**src/rtl/uart_tx_arbiter_if.sv**
```systemverilog
// Handshake bundle between requesters, the round-robin arbiter and the shared UART transmitter.
// The arbiter takes the slave modport; client/transmitter-side logic takes master.
interface uart_tx_arbiter_if #(
   parameter int NUM_REQ = 4,
   parameter int DW      = 24
);
   localparam int GW = (NUM_REQ > 1) ? $clog2(NUM_REQ) : 1;

   logic [NUM_REQ-1:0]    req;
   logic [NUM_REQ*DW-1:0] req_data;
   logic [NUM_REQ-1:0]    ack;
   logic                  ack_err;
   logic                  uart_tx_req;
   logic [DW-1:0]         uart_tx_data;
   logic                  uart_txs_done;
   logic                  busy;
   logic [GW-1:0]         grant_id;

   modport slave (
      input  req, req_data, uart_txs_done,
      output ack, ack_err, uart_tx_req, uart_tx_data, busy, grant_id
   );

   modport master (
      output req, req_data, uart_txs_done,
      input  ack, ack_err, uart_tx_req, uart_tx_data, busy, grant_id
   );
endinterface

```
**src/rtl/uart_tx_arbiter.sv**
```systemverilog
// Round-robin arbiter sharing one multi-byte UART transmitter between NUM_REQ requesters,
// with a done watchdog and an optional idle gap after each frame.
module uart_tx_arbiter #(
   parameter int NUM_REQ     = 4,
   parameter int DW          = 24,
   parameter int TIMEOUT_CYC = 20000,
   parameter int GAP_CYC     = 16
) (
   input  logic             sys_clk,
   input  logic             rst,
   uart_tx_arbiter_if.slave bus
);
   localparam int GW    = (NUM_REQ > 1) ? $clog2(NUM_REQ) : 1;
   localparam int WD_W  = $clog2(TIMEOUT_CYC) + 1;
   localparam int GAP_W = $clog2(GAP_CYC) + 1;
   localparam logic [WD_W-1:0]  WD_LAST  = WD_W'(TIMEOUT_CYC - 1);
   localparam logic [GAP_W-1:0] GAP_LAST = GAP_W'((GAP_CYC > 0) ? GAP_CYC - 1 : 0);

   typedef enum logic [1:0] {IDLE, ISSUE, WAIT, GAP} state_t;

   state_t               state_reg, state_next;
   logic [GW-1:0]        last_reg, last_next;
   logic [GW-1:0]        grant_reg, grant_next;
   logic [DW-1:0]        data_reg, data_next;
   logic                 tx_req_reg, tx_req_next;
   logic [NUM_REQ-1:0]   ack_reg, ack_next;
   logic                 ack_err_reg, ack_err_next;
   logic                 busy_reg, busy_next;
   logic [WD_W-1:0]      wd_reg, wd_next;
   logic [GAP_W-1:0]     gap_reg, gap_next;

   logic [DW-1:0]        lane [NUM_REQ];
   logic                 sel_valid;
   logic [GW-1:0]        sel_idx;
   logic                 done_hit;
   logic                 timeout_hit;

   genvar gi;
   generate
      for (gi = 0; gi < NUM_REQ; gi++) begin : g_lane
         assign lane[gi] = bus.req_data[gi*DW +: DW];
      end
   endgenerate

   // Walk from the offset farthest from last down to last+1 so the nearest requester wins.
   always_comb begin
      int idx;
      idx       = 0;
      sel_valid = 1'b0;
      sel_idx   = '0;
      for (int off = NUM_REQ; off >= 1; off--) begin
         idx = int'(last_reg) + off;
         if (idx >= NUM_REQ) idx = idx - NUM_REQ;
         if (bus.req[GW'(idx)]) begin
            sel_valid = 1'b1;
            sel_idx   = GW'(idx);
         end
      end
   end

   // Done beats a simultaneous watchdog expiry.
   assign done_hit    = (state_reg == WAIT) && bus.uart_txs_done;
   assign timeout_hit = (state_reg == WAIT) && !bus.uart_txs_done && (wd_reg == WD_LAST);

   always_ff @(posedge sys_clk or posedge rst) begin
      if (rst) begin
         state_reg   <= IDLE;
         last_reg    <= GW'(NUM_REQ - 1);
         grant_reg   <= '0;
         data_reg    <= '0;
         tx_req_reg  <= 1'b0;
         ack_reg     <= '0;
         ack_err_reg <= 1'b0;
         busy_reg    <= 1'b0;
         wd_reg      <= '0;
         gap_reg     <= '0;
      end else begin
         state_reg   <= state_next;
         last_reg    <= last_next;
         grant_reg   <= grant_next;
         data_reg    <= data_next;
         tx_req_reg  <= tx_req_next;
         ack_reg     <= ack_next;
         ack_err_reg <= ack_err_next;
         busy_reg    <= busy_next;
         wd_reg      <= wd_next;
         gap_reg     <= gap_next;
      end
   end

   always_comb begin
      state_next = state_reg;
      case (state_reg)
         IDLE:  if (sel_valid) state_next = ISSUE;
         ISSUE: state_next = WAIT;
         WAIT:  if (done_hit || timeout_hit) state_next = (GAP_CYC == 0) ? IDLE : GAP;
         GAP:   if (gap_reg == GAP_LAST) state_next = IDLE;
         default: state_next = IDLE;
      endcase
   end

   always_comb begin
      last_next    = last_reg;
      grant_next   = grant_reg;
      data_next    = data_reg;
      tx_req_next  = 1'b0;
      ack_next     = '0;
      ack_err_next = 1'b0;
      busy_next    = (state_next != IDLE);
      wd_next      = wd_reg;
      gap_next     = gap_reg;
      case (state_reg)
         IDLE: begin
            if (sel_valid) begin
               last_next   = sel_idx;
               grant_next  = sel_idx;
               data_next   = lane[sel_idx];
               tx_req_next = 1'b1;
            end
         end
         ISSUE: wd_next = '0;
         WAIT: begin
            if (done_hit || timeout_hit) begin
               ack_next[grant_reg] = 1'b1;
               ack_err_next        = timeout_hit;
               gap_next            = '0;
            end else begin
               wd_next = wd_reg + WD_W'(1);
            end
         end
         GAP: if (gap_reg != GAP_LAST) gap_next = gap_reg + GAP_W'(1);
         default: ;
      endcase
   end

   assign bus.ack          = ack_reg;
   assign bus.ack_err      = ack_err_reg;
   assign bus.uart_tx_req  = tx_req_reg;
   assign bus.uart_tx_data = data_reg;
   assign bus.busy         = busy_reg;
   assign bus.grant_id     = grant_reg;
endmodule

```
**src/flat_wrapper.sv**
```systemverilog
// flat-port wrapper written by rule: the top's interface ports become plain ports
module uart_tx_arbiter_flat 
#(
   parameter int NUM_REQ     = 4,
   parameter int DW          = 24,
   parameter int TIMEOUT_CYC = 20000,
   parameter int GAP_CYC     = 16
)
  (sys_clk, rst, bus_req, bus_req_data, bus_uart_txs_done, bus_ack, bus_ack_err, bus_uart_tx_req, bus_uart_tx_data, bus_busy, bus_grant_id);
  uart_tx_arbiter_if #(.NUM_REQ(NUM_REQ), .DW(DW)) bus_i ();
  input  logic sys_clk;
  input  logic rst;
  input wire logic [$bits(bus_i.req)-1:0] bus_req;
  input wire logic [$bits(bus_i.req_data)-1:0] bus_req_data;
  input wire logic [$bits(bus_i.uart_txs_done)-1:0] bus_uart_txs_done;
  output wire logic [$bits(bus_i.ack)-1:0] bus_ack;
  output wire logic [$bits(bus_i.ack_err)-1:0] bus_ack_err;
  output wire logic [$bits(bus_i.uart_tx_req)-1:0] bus_uart_tx_req;
  output wire logic [$bits(bus_i.uart_tx_data)-1:0] bus_uart_tx_data;
  output wire logic [$bits(bus_i.busy)-1:0] bus_busy;
  output wire logic [$bits(bus_i.grant_id)-1:0] bus_grant_id;
  assign bus_i.req = bus_req;
  assign bus_i.req_data = bus_req_data;
  assign bus_i.uart_txs_done = bus_uart_txs_done;
  assign bus_ack = bus_i.ack;
  assign bus_ack_err = bus_i.ack_err;
  assign bus_uart_tx_req = bus_i.uart_tx_req;
  assign bus_uart_tx_data = bus_i.uart_tx_data;
  assign bus_busy = bus_i.busy;
  assign bus_grant_id = bus_i.grant_id;
  uart_tx_arbiter #(.NUM_REQ(NUM_REQ), .DW(DW), .TIMEOUT_CYC(TIMEOUT_CYC), .GAP_CYC(GAP_CYC)) u_core (.sys_clk(sys_clk), .rst(rst), .bus(bus_i));
endmodule
```
**config.mk**
```make
export PLATFORM = ihp-sg13g2
export DESIGN_NAME = uart_tx_arbiter_flat
export DESIGN_NICKNAME = d
export VERILOG_FILES = /design/src/rtl/uart_tx_arbiter_if.sv /design/src/rtl/uart_tx_arbiter.sv /design/src/flat_wrapper.sv
export SDC_FILE = /design/constraint.sdc
export NUM_CORES = 1
export LEC_CHECK = 0
export ABC_AREA = 0
export BUFFER_PORTS_ARGS = -buffer_cell sg13g2_buf_2
export CAP_MARGIN = 20
export CORE_MARGIN = 20
export CORE_UTILIZATION = 55
export DETAILED_ROUTE_END_ITERATION = 10
export GPL_ROUTABILITY_DRIVEN = 0
export MAX_ROUTING_LAYER = Metal4
export PLACE_DENSITY = 0.81
export SLEW_MARGIN = 20
export SYNTH_ARGS = -nofsm -noshare
export SYNTH_HDL_FRONTEND = slang
export SYNTH_SLANG_ARGS = --single-unit
```
**constraint.sdc**
```tcl
create_clock -name sys_clk -period 1.9 [get_ports sys_clk]
set_input_delay 0.285 -clock sys_clk [delete_from_list [all_inputs] [get_ports sys_clk]]
set_output_delay 0.285 -clock sys_clk [all_outputs]
set_load 0.005 [all_outputs]
```
**ihp-sg13g2_excerpts/config.mk**
```make
# Some lines of ihp-sg13g2/config.mk
# The design's config.mk overrides what is set with ?=.
export DONT_USE_CELLS += \
sg13g2_lgcp_1 \
sg13g2_sighold \
sg13g2_slgcp_1 \
sg13g2_dfrbp_2
export CORE_MARGIN ?= 17.5
export PLACE_DENSITY ?= 0.65
export MIN_ROUTING_LAYER    ?= Metal2
export MAX_ROUTING_LAYER    ?= Metal5
```
**ihp-sg13g2_excerpts/tech.lef**
```lef
# Some lines of ihp-sg13g2/lef/sg13g2_tech.lef
LAYER Metal1
  TYPE ROUTING ;
  DIRECTION HORIZONTAL ;
  PITCH 0.42 ;
  WIDTH 0.16 ;
END Metal1
LAYER Metal2
  TYPE ROUTING ;
  DIRECTION VERTICAL ;
  PITCH 0.48 ;
  WIDTH 0.20 ;
END Metal2
LAYER Metal3
  TYPE ROUTING ;
  DIRECTION HORIZONTAL ;
  PITCH 0.42 ;
  WIDTH 0.20 ;
END Metal3
LAYER Metal4
  TYPE ROUTING ;
  DIRECTION VERTICAL ;
  PITCH 0.48 ;
  WIDTH 0.20 ;
END Metal4
LAYER Metal5
  TYPE ROUTING ;
  DIRECTION HORIZONTAL ;
  PITCH 0.42 ;
  WIDTH 0.20 ;
END Metal5
# Some lines of ihp-sg13g2/lef/sg13g2_stdcell.lef
SITE CoreSite
  CLASS CORE ;
  SIZE 0.48 BY 3.78 ;
END CoreSite
```
**ihp-sg13g2_excerpts/setRC.tcl**
```tcl
# Some lines of ihp-sg13g2/setRC.tcl
# Resistance in kohm and capacitance in pF, per um of wire. Final timing uses extracted values instead.
set_layer_rc -layer Metal2 -resistance 2.53519E-03 -capacitance 1.69121E-04
set_layer_rc -layer Metal3 -resistance 1.54329E-03 -capacitance 1.82832E-04
set_layer_rc -layer Metal4 -resistance 6.31424E-04 -capacitance 1.66454E-04
set_layer_rc -layer Metal5 -resistance 6.84051E-04 -capacitance 8.57431E-05
set_wire_rc -signal -resistance 2.07259E-03 -capacitance 1.73072E-04
set_wire_rc -clock -resistance 2.48603E-03 -capacitance 1.44812E-04
```
**ihp-sg13g2_excerpts/cells.lib**
```liberty
/* Parts of the Liberty data used for synthesis and timing (excerpt, values as in the source).
   Cells: for some kinds of gate, the type with the most instances after synthesis of run 1. Some
   cells of the worst setup path after synthesis of run 1 are included. Delay tables are given for
   some arcs of that path, cut to the rows and columns near its slews and loads. Other cells,
   attributes and tables are omitted. */
/* ihp-sg13g2/lib/sg13g2_stdcell_typ_1p20V_25C.lib */
library (sg13g2_stdcell_typ_1p20V_25C) {
  delay_model : table_lookup;
  capacitive_load_unit (1,pf);
  leakage_power_unit : "1pW";
  time_unit : "1ns";
  voltage_unit : "1V";
  nom_temperature : 25;
  nom_voltage : 1.2;
  operating_conditions (sg13g2_stdcell_typ_1p20V_25C) {
    process : 1;
    temperature : 25;
    voltage : 1.2;
  }
  lu_table_template (TIMING_DELAY_7x7ds1) {
    variable_1 : input_net_transition;
    variable_2 : total_output_net_capacitance;
  }
  cell (sg13g2_and2_1) {
    area : 9.072;
    pin (X) {
      direction : "output";
      function : "(A*B)";
      max_capacitance : 0.3;
      timing () {
        related_pin : "B";
        timing_sense : positive_unate;
        timing_type : combinational;
        cell_fall (TIMING_DELAY_7x7ds1) {
          index_1 ("0.0186, 0.0966");
          index_2 ("0.001, 0.0234");
          values ( \
            "0.0614448, 0.117965", \
            "0.0973659, 0.155017" \
          );
        }
      }
    }
    pin (A) {
      direction : "input";
      capacitance : 0.00254256;
    }
    pin (B) {
      direction : "input";
      capacitance : 0.00253612;
    }
  }
  cell (sg13g2_buf_1) {
    area : 7.2576;
    cell_leakage_power : 110.317;
    pin (X) {
      direction : "output";
      function : "A";
      max_capacitance : 0.3;
    }
    pin (A) {
      direction : "input";
      capacitance : 0.00226339;
    }
  }
  cell (sg13g2_buf_4) {
    area : 14.5152;
    pin (X) {
      direction : "output";
      function : "A";
      max_capacitance : 1.2;
      timing () {
        related_pin : "A";
        timing_sense : positive_unate;
        timing_type : combinational;
        cell_fall (TIMING_DELAY_7x7ds1) {
          index_1 ("0.0186, 0.0966, 0.174");
          index_2 ("0.001, 0.0936");
          values ( \
            "0.0624446, 0.126646", \
            "0.0998451, 0.165055", \
            "0.124525, 0.191821" \
          );
        }
      }
    }
    pin (A) {
      direction : "input";
      capacitance : 0.00370215;
    }
  }
  cell (sg13g2_buf_8) {
    area : 23.5872;
    pin (X) {
      direction : "output";
      function : "A";
      max_capacitance : 2.4;
      timing () {
        related_pin : "A";
        timing_sense : positive_unate;
        timing_type : combinational;
        cell_rise (TIMING_DELAY_7x7ds1) {
          index_1 ("0.174, 0.3294");
          index_2 ("0.001, 0.1872, 0.312");
          values ( \
            "0.118276, 0.194256, 0.23788", \
            "0.153844, 0.234287, 0.277558" \
          );
        }
      }
    }
    pin (A) {
      direction : "input";
      capacitance : 0.00856578;
    }
  }
  cell (sg13g2_dfrbpq_1) {
    area : 48.9888;
    cell_leakage_power : 510.516;
    pin (Q) {
      direction : "output";
      function : "IQ";
      max_capacitance : 0.3;
    }
    pin (CLK) {
      direction : "input";
      capacitance : 0.00276968;
    }
    pin (D) {
      direction : "input";
      capacitance : 0.00141962;
    }
    pin (RESET_B) {
      direction : "input";
      capacitance : 0.00508666;
    }
    ff (IQ,IQN) {
      clear : "RESET_B'";
      clocked_on : "CLK";
      next_state : "D";
    }
  }
  cell (sg13g2_nand4_1) {
    area : 10.8864;
    cell_leakage_power : 91.5718;
    pin (Y) {
      direction : "output";
      function : "!(A*B*C*D)";
      max_capacitance : 0.3;
      timing () {
        related_pin : "D";
        timing_sense : negative_unate;
        timing_type : combinational;
        cell_rise (TIMING_DELAY_7x7ds1) {
          index_1 ("0.0186, 0.0966, 0.174");
          index_2 ("0.001, 0.0234");
          values ( \
            "0.0341768, 0.100116", \
            "0.0675785, 0.143957", \
            "0.0875561, 0.180406" \
          );
        }
        cell_fall (TIMING_DELAY_7x7ds1) {
          index_1 ("0.0186, 0.0966");
          index_2 ("0.001, 0.0234");
          values ( \
            "0.0829563, 0.26089", \
            "0.108794, 0.289985" \
          );
        }
      }
    }
    pin (A) {
      direction : "input";
      capacitance : 0.00287103;
    }
    pin (B) {
      direction : "input";
      capacitance : 0.00301034;
    }
    pin (C) {
      direction : "input";
      capacitance : 0.00302907;
    }
    pin (D) {
      direction : "input";
      capacitance : 0.00299934;
    }
  }
  cell (sg13g2_nor3_2) {
    area : 16.3296;
    pin (Y) {
      direction : "output";
      function : "!(A+B+C)";
      max_capacitance : 0.6;
      timing () {
        related_pin : "C";
        timing_sense : negative_unate;
        timing_type : combinational;
        cell_rise (TIMING_DELAY_7x7ds1) {
          index_1 ("0.0186, 0.0966");
          index_2 ("0.001, 0.0468, 0.078");
          values ( \
            "0.0462979, 0.253526, 0.390759", \
            "0.0695274, 0.282839, 0.420789" \
          );
        }
      }
    }
    pin (A) {
      direction : "input";
      capacitance : 0.00575969;
    }
    pin (B) {
      direction : "input";
      capacitance : 0.0057518;
    }
    pin (C) {
      direction : "input";
      capacitance : 0.00557185;
    }
  }
  cell (sg13g2_o21ai_1) {
    area : 9.072;
    cell_leakage_power : 126.64;
    pin (Y) {
      direction : "output";
      function : "!((A1+A2)*B1)";
      max_capacitance : 0.3;
    }
    pin (A1) {
      direction : "input";
      capacitance : 0.00337155;
    }
    pin (A2) {
      direction : "input";
      capacitance : 0.0033406;
    }
    pin (B1) {
      direction : "input";
      capacitance : 0.00320963;
    }
  }
  cell (sg13g2_or2_1) {
    area : 9.072;
    pin (X) {
      direction : "output";
      function : "(A+B)";
      max_capacitance : 0.3;
      timing () {
        related_pin : "B";
        timing_sense : positive_unate;
        timing_type : combinational;
        cell_fall (TIMING_DELAY_7x7ds1) {
          index_1 ("0.0186, 0.0966");
          index_2 ("0.001, 0.0234");
          values ( \
            "0.0860163, 0.150795", \
            "0.117977, 0.183621" \
          );
        }
      }
    }
    pin (A) {
      direction : "input";
      capacitance : 0.00246875;
    }
    pin (B) {
      direction : "input";
      capacitance : 0.00229712;
    }
  }
}
```
**The excerpt's cells in the synthesized netlist of run 1**

Cells by type:

| cell type | count | total area (sq um) |
|---|---|---|
| o21ai_1 | 86 | 780.2 |
| nand4_1 | 75 | 816.5 |
| dfrbpq_1 | 58 | 2841.4 |
| buf_1 | 42 | 304.8 |
| and2_1 | 34 | 308.4 |
| buf_4 | 4 | 58.1 |
| or2_1 | 4 | 36.3 |
| buf_8 | 3 | 70.8 |
| nor3_2 | 1 | 16.3 |
| types not in the excerpt (21) | 291 | 2594.5 |
| all cells | 598 | 7827.2 |

**Slew, load and delay along the worst setup path after synthesis of run 1**

No wires, ideal clock.

- Kind: input to register
- Arrival at the input port: 0.2850 ns

Arcs:

| cell type | pins | edge in and out | input transition (ns) | fanout | load capacitance (pF) | arc delay (ns) |
|---|---|---|---|---|---|---|
| buf_4 | A -> X | fall -> fall | 0.0000 | 7 | 0.0178 | 0.0652 |
| or2_1 | B -> X | fall -> fall | 0.0280 | 1 | 0.0036 | 0.0973 |
| buf_4 | A -> X | fall -> fall | 0.0297 | 7 | 0.0184 | 0.0798 |
| and2_1 | B -> X | fall -> fall | 0.0294 | 1 | 0.0036 | 0.0728 |
| buf_4 | A -> X | fall -> fall | 0.0230 | 8 | 0.0231 | 0.0799 |
| nor3_2 | C -> Y | fall -> rise | 0.0326 | 7 | 0.0330 | 0.1961 |
| buf_8 | A -> X | rise -> rise | 0.2401 | 10 | 0.0312 | 0.1460 |
| nand4_1 | D -> Y | rise -> fall | 0.0389 | 1 | 0.0029 | 0.1047 |
| nand4_1 | D -> Y | fall -> rise | 0.0833 | 1 | 0.0014 | 0.0632 |

- Arrival time: 1.1901 ns
- Data required time: 1.7769 ns
- Slack: 0.5868 ns

==> metrics.md, run 1 <==
| Metric | Value |
|---|---|
| DP HPWL | `16.2 mm` |
| Most used flip-flop cell after synthesis | `sg13g2_dfrbpq_1` |
| Clock transition at the registers of the reported paths | `0.03 ns` |
| Tap cell count | `0` |
| Number of global-route vias before repair | `4733` |
| I/O pin count | `136` |
| Ratio of final minimum period to clock period | `76.6%` |
| Total iterations of the first detailed-routing run | `5` |
| Worst min-delay path category | `in -> reg` |
| Worst setup path class | `reg -> reg` |
| Proportion of netlist area held by the largest area contributor | `36.3%` |
| Number of endpoints with negative hold slack in the final report | `0` |
| Number of flip-flops under the largest register name | `24` |
| Cell chosen for the clock root | `sg13g2_buf_4` |
| Height of the die | `159 um` |
| Final min period | `1.46 ns` |
| Number of fill cells in the layout | `677` |
| Number of nets in the layout | `865` |
| Number of maximum-capacitance constraint violations | `0` |
| Highest-delay cell along the critical path | `sg13g2_nor4_1` |
| Static Leakage | `310 nW` |
| Arrival time reported for the critical path endpoint | `1.66 ns` |
| Routed wire length | `19.6 mm` |
| Crit path largest cell delay | `0.34 ns` |
| Drt wl/cell | `25.6 um` |
| Register bit count reported by yosys | `58` |
| Summed instance area of the synthesized netlist | `7830 sq um` |
| H-Tree Level Count | `4` |
| Type of destination of the critical path | `flip-flop` |
| Maximum number of pins on one net before global-route repair | `17` |
| Starting Density | `58.0%` |
| N_diodes | `0` |
| Max Freq | `687 MHz` |
| Commonest non-fill, non-tap cell in the layout | `sg13g2_buf_2` |
| All-Layer GR Usage | `14.5%` |
| Sequential fraction of the synthesis area | `36.3%` |
| Wire length of the first global-routing pass | `30.7 mm` |
| Total design power | `0.00492 W` |
| Via density | `6.60` |
| Worst path bufs/invs | `1` |
| Area occupied by multi-input gates | `4180 sq um` |
| Buffers on Ports | `135` |
| Maximum net fanout on the critical path | `8` |
| Die Span X | `159 um` |
| Synth top area cells | `sg13g2_dfrbpq_1 (36%), sg13g2_nand4_1 (10%), sg13g2_o21ai_1 (10%)` |
| Number of pins with negative max-slew slack in the final report | `0` |
| Flip-flop and latch area | `2840 sq um` |
| Total CTS buffers | `17` |
| Growth of design area from synthesis to finish | `20.6%` |
| Total die area | `25400 sq um` |
| Cell class contributing the biggest share of worst-path delay | `simple AND/OR/NAND/NOR gates` |
| Worst-skew pair later-pin latency | `0.33 ns` |
| Power density over the cells | `521 nW/um^2` |
| Overflow left after global routing | `0` |
| Total number of vias | `5052` |
| Commonest cells after routing, fill and taps aside | `sg13g2_buf_2 (135), sg13g2_o21ai_1 (86), sg13g2_buf_1 (78)` |
| Initial antenna violation count | `0` |
| Number of failing setup endpoints in the final timing report | `0` |
| Buffer levels on the longest clock path | `2` |
| Transition time of the tightest slew-check pin | `0.345 ns` |
| Row cnt | `30` |
| Startpoint Class | `flip-flop` |
| Result of the run | `finished with violations` |
| Setup repair after global routing missed its margin | `false` |
| Number of warnings printed during yosys synthesis | `1` |
| Failing checks | `fanout limit` |
| Critical-path cell list | `buf_1, nor2b_2, a21oi_2, nor4_1, a21oi_1, nand2b_1` |
| Antenna-violating nets left | `0` |
| Setup total negative slack | `0 ns` |
| Slew headroom | `86.2%` |
| Clock tree from TritonCTS | `built` |
| Number of buffers inserted for hold repair after clock tree synthesis | `0` |
| Largest clock skew in the final design | `0.00400 ns` |
| Cell taking the most area after synthesis | `sg13g2_dfrbpq_1` |
| Final worst-path setup slack | `0.444 ns` |
| Setup Buffers After CTS | `0` |
| Clock Sink Count | `58` |
| Core area | `13500 sq um` |
| Number of unique standard cell types used by synthesis | `30` |
| Pins over their fanout limit | `1` |
| Worst vdd rail ir drop | `8580 uV` |
| CP required | `2.11 ns` |
| Number of cells produced by synthesis | `598` |
| Average cell area after synthesis | `13.1 sq um` |
| Initial DRC Count | `466` |
| Net count of the mapped netlist | `701` |
| DRC Markers | `0` |
| Share of cells above drive strength 1 | `20.5%` |
| Post_cts resized | `0` |
| Worst setup slack before clock tree synthesis | `0.318 ns` |
cells by family after synthesis:
logic type / count (synthesis) / share of synthesized area [%]
XOR/XNOR: 7 / 1.30
flip-flops: 58 / 36.3
AND/OR/NAND/NOR: 315 / 38.3
AO/OA/AOI/OAI: 114 / 13.8
buffers and inverters: 104 / 10.3
metrics by stage:
step	area, sq um	instances	utilization [%]	hold slack (ns)
3_3_place_gp	9020	743	66.8	0.273
6_report	9440	766	69.9	0.193
2_1_floorplan	7830	598	-	0.260
5_1_grt	9440	766	69.9	0.174
4_1_cts	9440	766	69.9	0.177
3_5_place_dp	9020	743	66.8	0.277
synth_stat cells, types with 4 or more instances:
| cell type | n |
|---|---|
| sg13g2_nand4_1 | 75 |
| sg13g2_nand3_1 | 55 |
| sg13g2_buf_2 | 20 |
| sg13g2_a21o_1 | 5 |
| sg13g2_xnor2_1 | 6 |
| sg13g2_and2_1 | 34 |
| sg13g2_o21ai_1 | 86 |
| sg13g2_or2_1 | 4 |
| sg13g2_dfrbpq_1 | 58 |
| sg13g2_nor2b_1 | 33 |
| sg13g2_nand2_1 | 39 |
| sg13g2_inv_1 | 34 |
| sg13g2_buf_1 | 42 |
| sg13g2_and4_1 | 6 |
| sg13g2_nor3_1 | 9 |
| sg13g2_a21oi_1 | 16 |
| sg13g2_nor2_1 | 20 |
| sg13g2_nor4_1 | 29 |
| sg13g2_buf_4 | 4 |
| sg13g2_nand2b_1 | 5 |
final timing paths:
path                                     start                          end  slack (ns)  cells past startpoint
max                        u_core.state_reg[0]            u_core.wd_reg[15]        0.44                      6
min                           bus_req_data[27]   u_core.bus.uart_tx_data[3]        0.19                      3
max reg2reg                u_core.state_reg[0]            u_core.wd_reg[15]        0.44                      6
min reg2reg                  u_core.gap_reg[4]            u_core.gap_reg[4]        0.29                      2
max in group asynchronous                  rst  u_core.bus.uart_tx_data[22]        1.08                      4
min in group asynchronous                  rst             u_core.wd_reg[0]        0.30                      2
worst min-delay path, cell delays in order:
cell            delay [ns]
sg13g2_buf_2          0.06
sg13g2_nand4_1        0.04
sg13g2_nand4_1        0.09
area by class of cell:
cell class / count / area share [%]
multi-input combinational: 436 / 44.3
timing repair buffer: 214 / 19.1
clock buffer: 17 / 4.15
clock inverter: 6 / 0.346
inverter: 35 / 2.04
sequential: 58 / 30.1
where the power goes:
group | switching (W) | internal [W]
combinational | 0.000946 | 0.000639
clock | 0.000339 | 0.000642
sequential | 0.000186 | 0.00217
per-layer routing:
layer	routed length [um]	share of wire (%)	global-route usage, %	up-vias
Metal1	-	-	-	2513
Metal2	10500	54	29.0	2280
Metal3	7720	39	14.0	259
Metal4	1400	7.1	0.587	0
Metal5	0	0	-	-
No activity file was read; power rests on OpenSTA's default activity.
==> inputs of run 2 (changes only) <==
CORE_UTILIZATION = 49   (was 55)
PLACE_DENSITY = 0.76   (was 0.81)
clock period = 1.2 ns   (was 1.9 ns; I/O delays follow)
==> metrics.md, run 2 (same netlist as run 1, synthesis figures left out) <==
| Metric | Value |
|---|---|
| Worst vdd rail ir drop | `13700 uV (+60%)` |
| Relative contribution of the clock network to total power | `19.2% (-0.7 points)` |
| Worst-skew pair later-pin latency | `0.33 ns (about the same)` |
| Static Leakage | `384 nW (+24%)` |
| Worst setup path start | `u_core.state_reg[0]` |
| Metal2 Routed Length | `11.7 mm (+11%)` |
| Commonest cells after routing, fill and taps aside | `sg13g2_buf_2 (167), sg13g2_o21ai_1 (86), sg13g2_nand4_1 (75)` |
| Number of buffers inserted for hold repair after clock tree synthesis | `0 (unchanged)` |
| Cell chosen for the clock root | `sg13g2_buf_4` |
| Routed wire length | `21.6 mm (+10%)` |
| Clock Sink Count | `58 (unchanged)` |
| Share of cells above drive strength 1 | `28.2% (+7.7 points)` |
| Startpoint Class | `flip-flop` |
| Wire length of the first global-routing pass | `33.8 mm (+10%)` |
| Proportion of power drawn by combinational gates | `36.1% (+3.9 points)` |
| Buffer levels on the longest clock path | `2 (unchanged)` |
| Buffers on Ports | `135 (unchanged)` |
| Total die area | `27700 sq um (+9.1%)` |
| Pins over their fanout limit | `1 (unchanged)` |
| R2r endpoint | `u_core.gap_reg[3]` |
| Worst min-delay path category | `in -> reg` |
| Row cnt | `32 (+6.7%)` |
| Transition time of the tightest slew-check pin | `0.288 ns (-0.0573 ns)` |
| Overflow left after global routing | `0 (unchanged)` |
| Commonest non-fill, non-tap cell in the layout | `sg13g2_buf_2` |
| DRC Markers | `0 (unchanged)` |
| Number of pins with negative max-slew slack in the final report | `0 (unchanged)` |
| Type of destination of the critical path | `flip-flop` |
| Maximum number of pins on one net before global-route repair | `17 (unchanged)` |
| Hold Crit Endpoint | `u_core.bus.uart_tx_data[14]` |
| Number of endpoints with negative hold slack in the final report | `0 (unchanged)` |
| Antenna-violating nets left | `0 (unchanged)` |
| Internal portion of total power | `0.00586 W (+70%)` |
| Worst setup path class | `reg -> reg` |
| Total number of vias | `5214 (+3.2%)` |
| Cell class contributing the biggest share of worst-path delay | `simple AND/OR/NAND/NOR gates` |
| Total CTS buffers | `17 (unchanged)` |
| All-Layer GR Usage | `14.5% (+0.070 points)` |
| Reg2reg setup slack | `0.04 ns (-0.40 ns)` |
| Max Freq | `863 MHz (+26%)` |
| Net switching fraction of the power | `29.9% (about the same)` |
| N_diodes | `0 (unchanged)` |
| Initial DRC Count | `355 (-24%)` |
| Number of fill cells in the layout | `811 (+20%)` |
| Failing checks | `fanout limit` |
| Number of nets in the layout | `904 (+4.5%)` |
| Number of maximum-capacitance constraint violations | `0 (unchanged)` |
| Die Span X | `166 um (+4.5%)` |
| Sequential cell fraction of total power | `44.7% (-3.2 points)` |
| Final min period | `1.16 ns (-0.298 ns)` |
| Power density over the cells | `828 nW/um^2 (+59%)` |
| Clock transition at the registers of the reported paths | `0.03 ns (about the same)` |
| Via density | `6.48 (-1.8%)` |
| Metal4 wire len | `1.26 mm (-10%)` |
| Initial antenna violation count | `0 (unchanged)` |
| Worst path bufs/invs | `2 (+1)` |
| Tap cell count | `0 (unchanged)` |
| Maximum net fanout on the critical path | `8 (unchanged)` |
| Crit path largest cell delay | `0.23 ns (-0.11 ns)` |
| Ratio of final minimum period to clock period | `96.5% (+20 points)` |
| Worst R2R Start | `u_core.state_reg[0]` |
| Flip-flop and latch area | `2840 sq um (+0.13%)` |
| Clock tree from TritonCTS | `built` |
| Register-to-Register Path Depth | `7 (+1)` |
| Slew headroom | `88.5% (+2.3 points)` |
| Highest-delay cell along the critical path | `sg13g2_dfrbpq_1` |
| Number of failing setup endpoints in the final timing report | `0 (unchanged)` |
| WL Metal3 | `8.67 mm (+12%)` |
| Largest clock skew in the final design | `0.00451 ns (+0.000510 ns)` |
| Total design power | `0.00836 W (+70%)` |
| Worst Min Path Start | `bus_req_data[14]` |
| CP required | `1.42 ns (-0.69 ns)` |
| Setup total negative slack | `0 ns (unchanged)` |
| Starting Density | `51.5% (-6.5 points)` |
| Arrival time reported for the critical path endpoint | `1.37 ns (-0.29 ns)` |
| Core area | `15200 sq um (+13%)` |
| Number of global-route vias before repair | `5067 (+7.1%)` |
| Drt wl/cell | `26.9 um (+4.7%)` |
| NetSw | `0.00250 W (+70%)` |
| Number of flip-flops under the largest register name | `24 (unchanged)` |
| Worst hold stages | `3 (unchanged)` |
| I/O pin count | `136 (unchanged)` |
| DP HPWL | `17.8 mm (+9.9%)` |
| Growth of design area from synthesis to finish | `29.0%` |
| Total iterations of the first detailed-routing run | `5 (unchanged)` |
| Height of the die | `166 um (+4.5%)` |
| Critical-path cell list | `buf_1, buf_2, and4_1, and2_1, nand3_1, o21ai_1, nor2b_1` |
| Area occupied by multi-input gates | `4240 sq um (+1.5%)` |
| Result of the run | `finished with violations` |
| Setup repair after global routing missed its margin | `true` |
| H-Tree Level Count | `4 (unchanged)` |
run 2: power by group through the flow:
stage / clock network (W) / registers [W] / logic, W
after detailed placement: 0 / 0.00375 / 0.00286
after global routing: 0.00172 / 0.00378 / 0.00330
after CTS: 0.00163 / 0.00372 / 0.00288
after global placement: 0 / 0.00372 / 0.00275
after floorplan: 0 / 0.00365 / 0.00170
final: 0.00160 / 0.00374 / 0.00302
run 2: final cells by class:
cell class | instances | share of cell area, %
Multi-Input combinational cell | 436 | 42.0
Sequential cell | 58 | 28.2
Timing Repair Buffer | 253 | 23.7
Clock buffer | 17 | 3.88
Inverter | 35 | 1.92
Clock inverter | 6 | 0.324
run 2: routing by layer:
layer,track usage (%),up-vias,part of all wire (%)
Metal2,28.8,2382,54
Metal4,0.307,0,5.8
Metal3,14.5,236,40
Metal1,-,2596,-
Metal5,-,-,0
run 2: how the worst max path moves through the flow:
stage	depth (start not counted)	end	slack, ns
global route	7	u_core.wd_reg[5]	-0.009
floorplan	9	u_core.bus.uart_tx_data[10]	-0.008
finish	7	u_core.gap_reg[3]	0.04
CTS	6	u_core.bus.uart_tx_data[1]	0.006
global placement	8	u_core.bus.uart_tx_data[12]	-0.01
detailed placement	8	u_core.bus.uart_tx_data[15]	-0.08
run 2: through the flow:
| stage | instances | setup WS (ns) | hold slack (ns) | util (%) | area [sq um] |
|---|---|---|---|---|---|
| after global routing | 805 | -0.00939 | 0.0378 | 66.4 | 10100 |
| after CTS | 797 | 0.00595 | 0.0442 | 64.9 | 9880 |
| after detailed placement | 774 | -0.0814 | 0.299 | 62.1 | 9450 |
| final | 805 | 0.0418 | 0.0562 | 66.4 | 10100 |
| after global placement | 774 | -0.00995 | 0.274 | 62.1 | 9450 |
| after floorplan | 598 | -0.00816 | 0.260 | - | 7830 |
run 2: worst register-to-register path, stage by stage, from the launching register on:
cell and delay (ns):
sg13g2_dfrbpq_1 0.23, sg13g2_buf_1 0.12, sg13g2_buf_2 0.13, sg13g2_and4_1 0.20, sg13g2_and2_1 0.15, sg13g2_nand3_1 0.11, sg13g2_o21ai_1 0.06, sg13g2_nor2b_1 0.05
run 2: timing repair:
item	CTS	global route
gates resized for setup	3	45
pin swaps	0	13
endpoints found under the setup margin	9	44
setup buffers	0	8
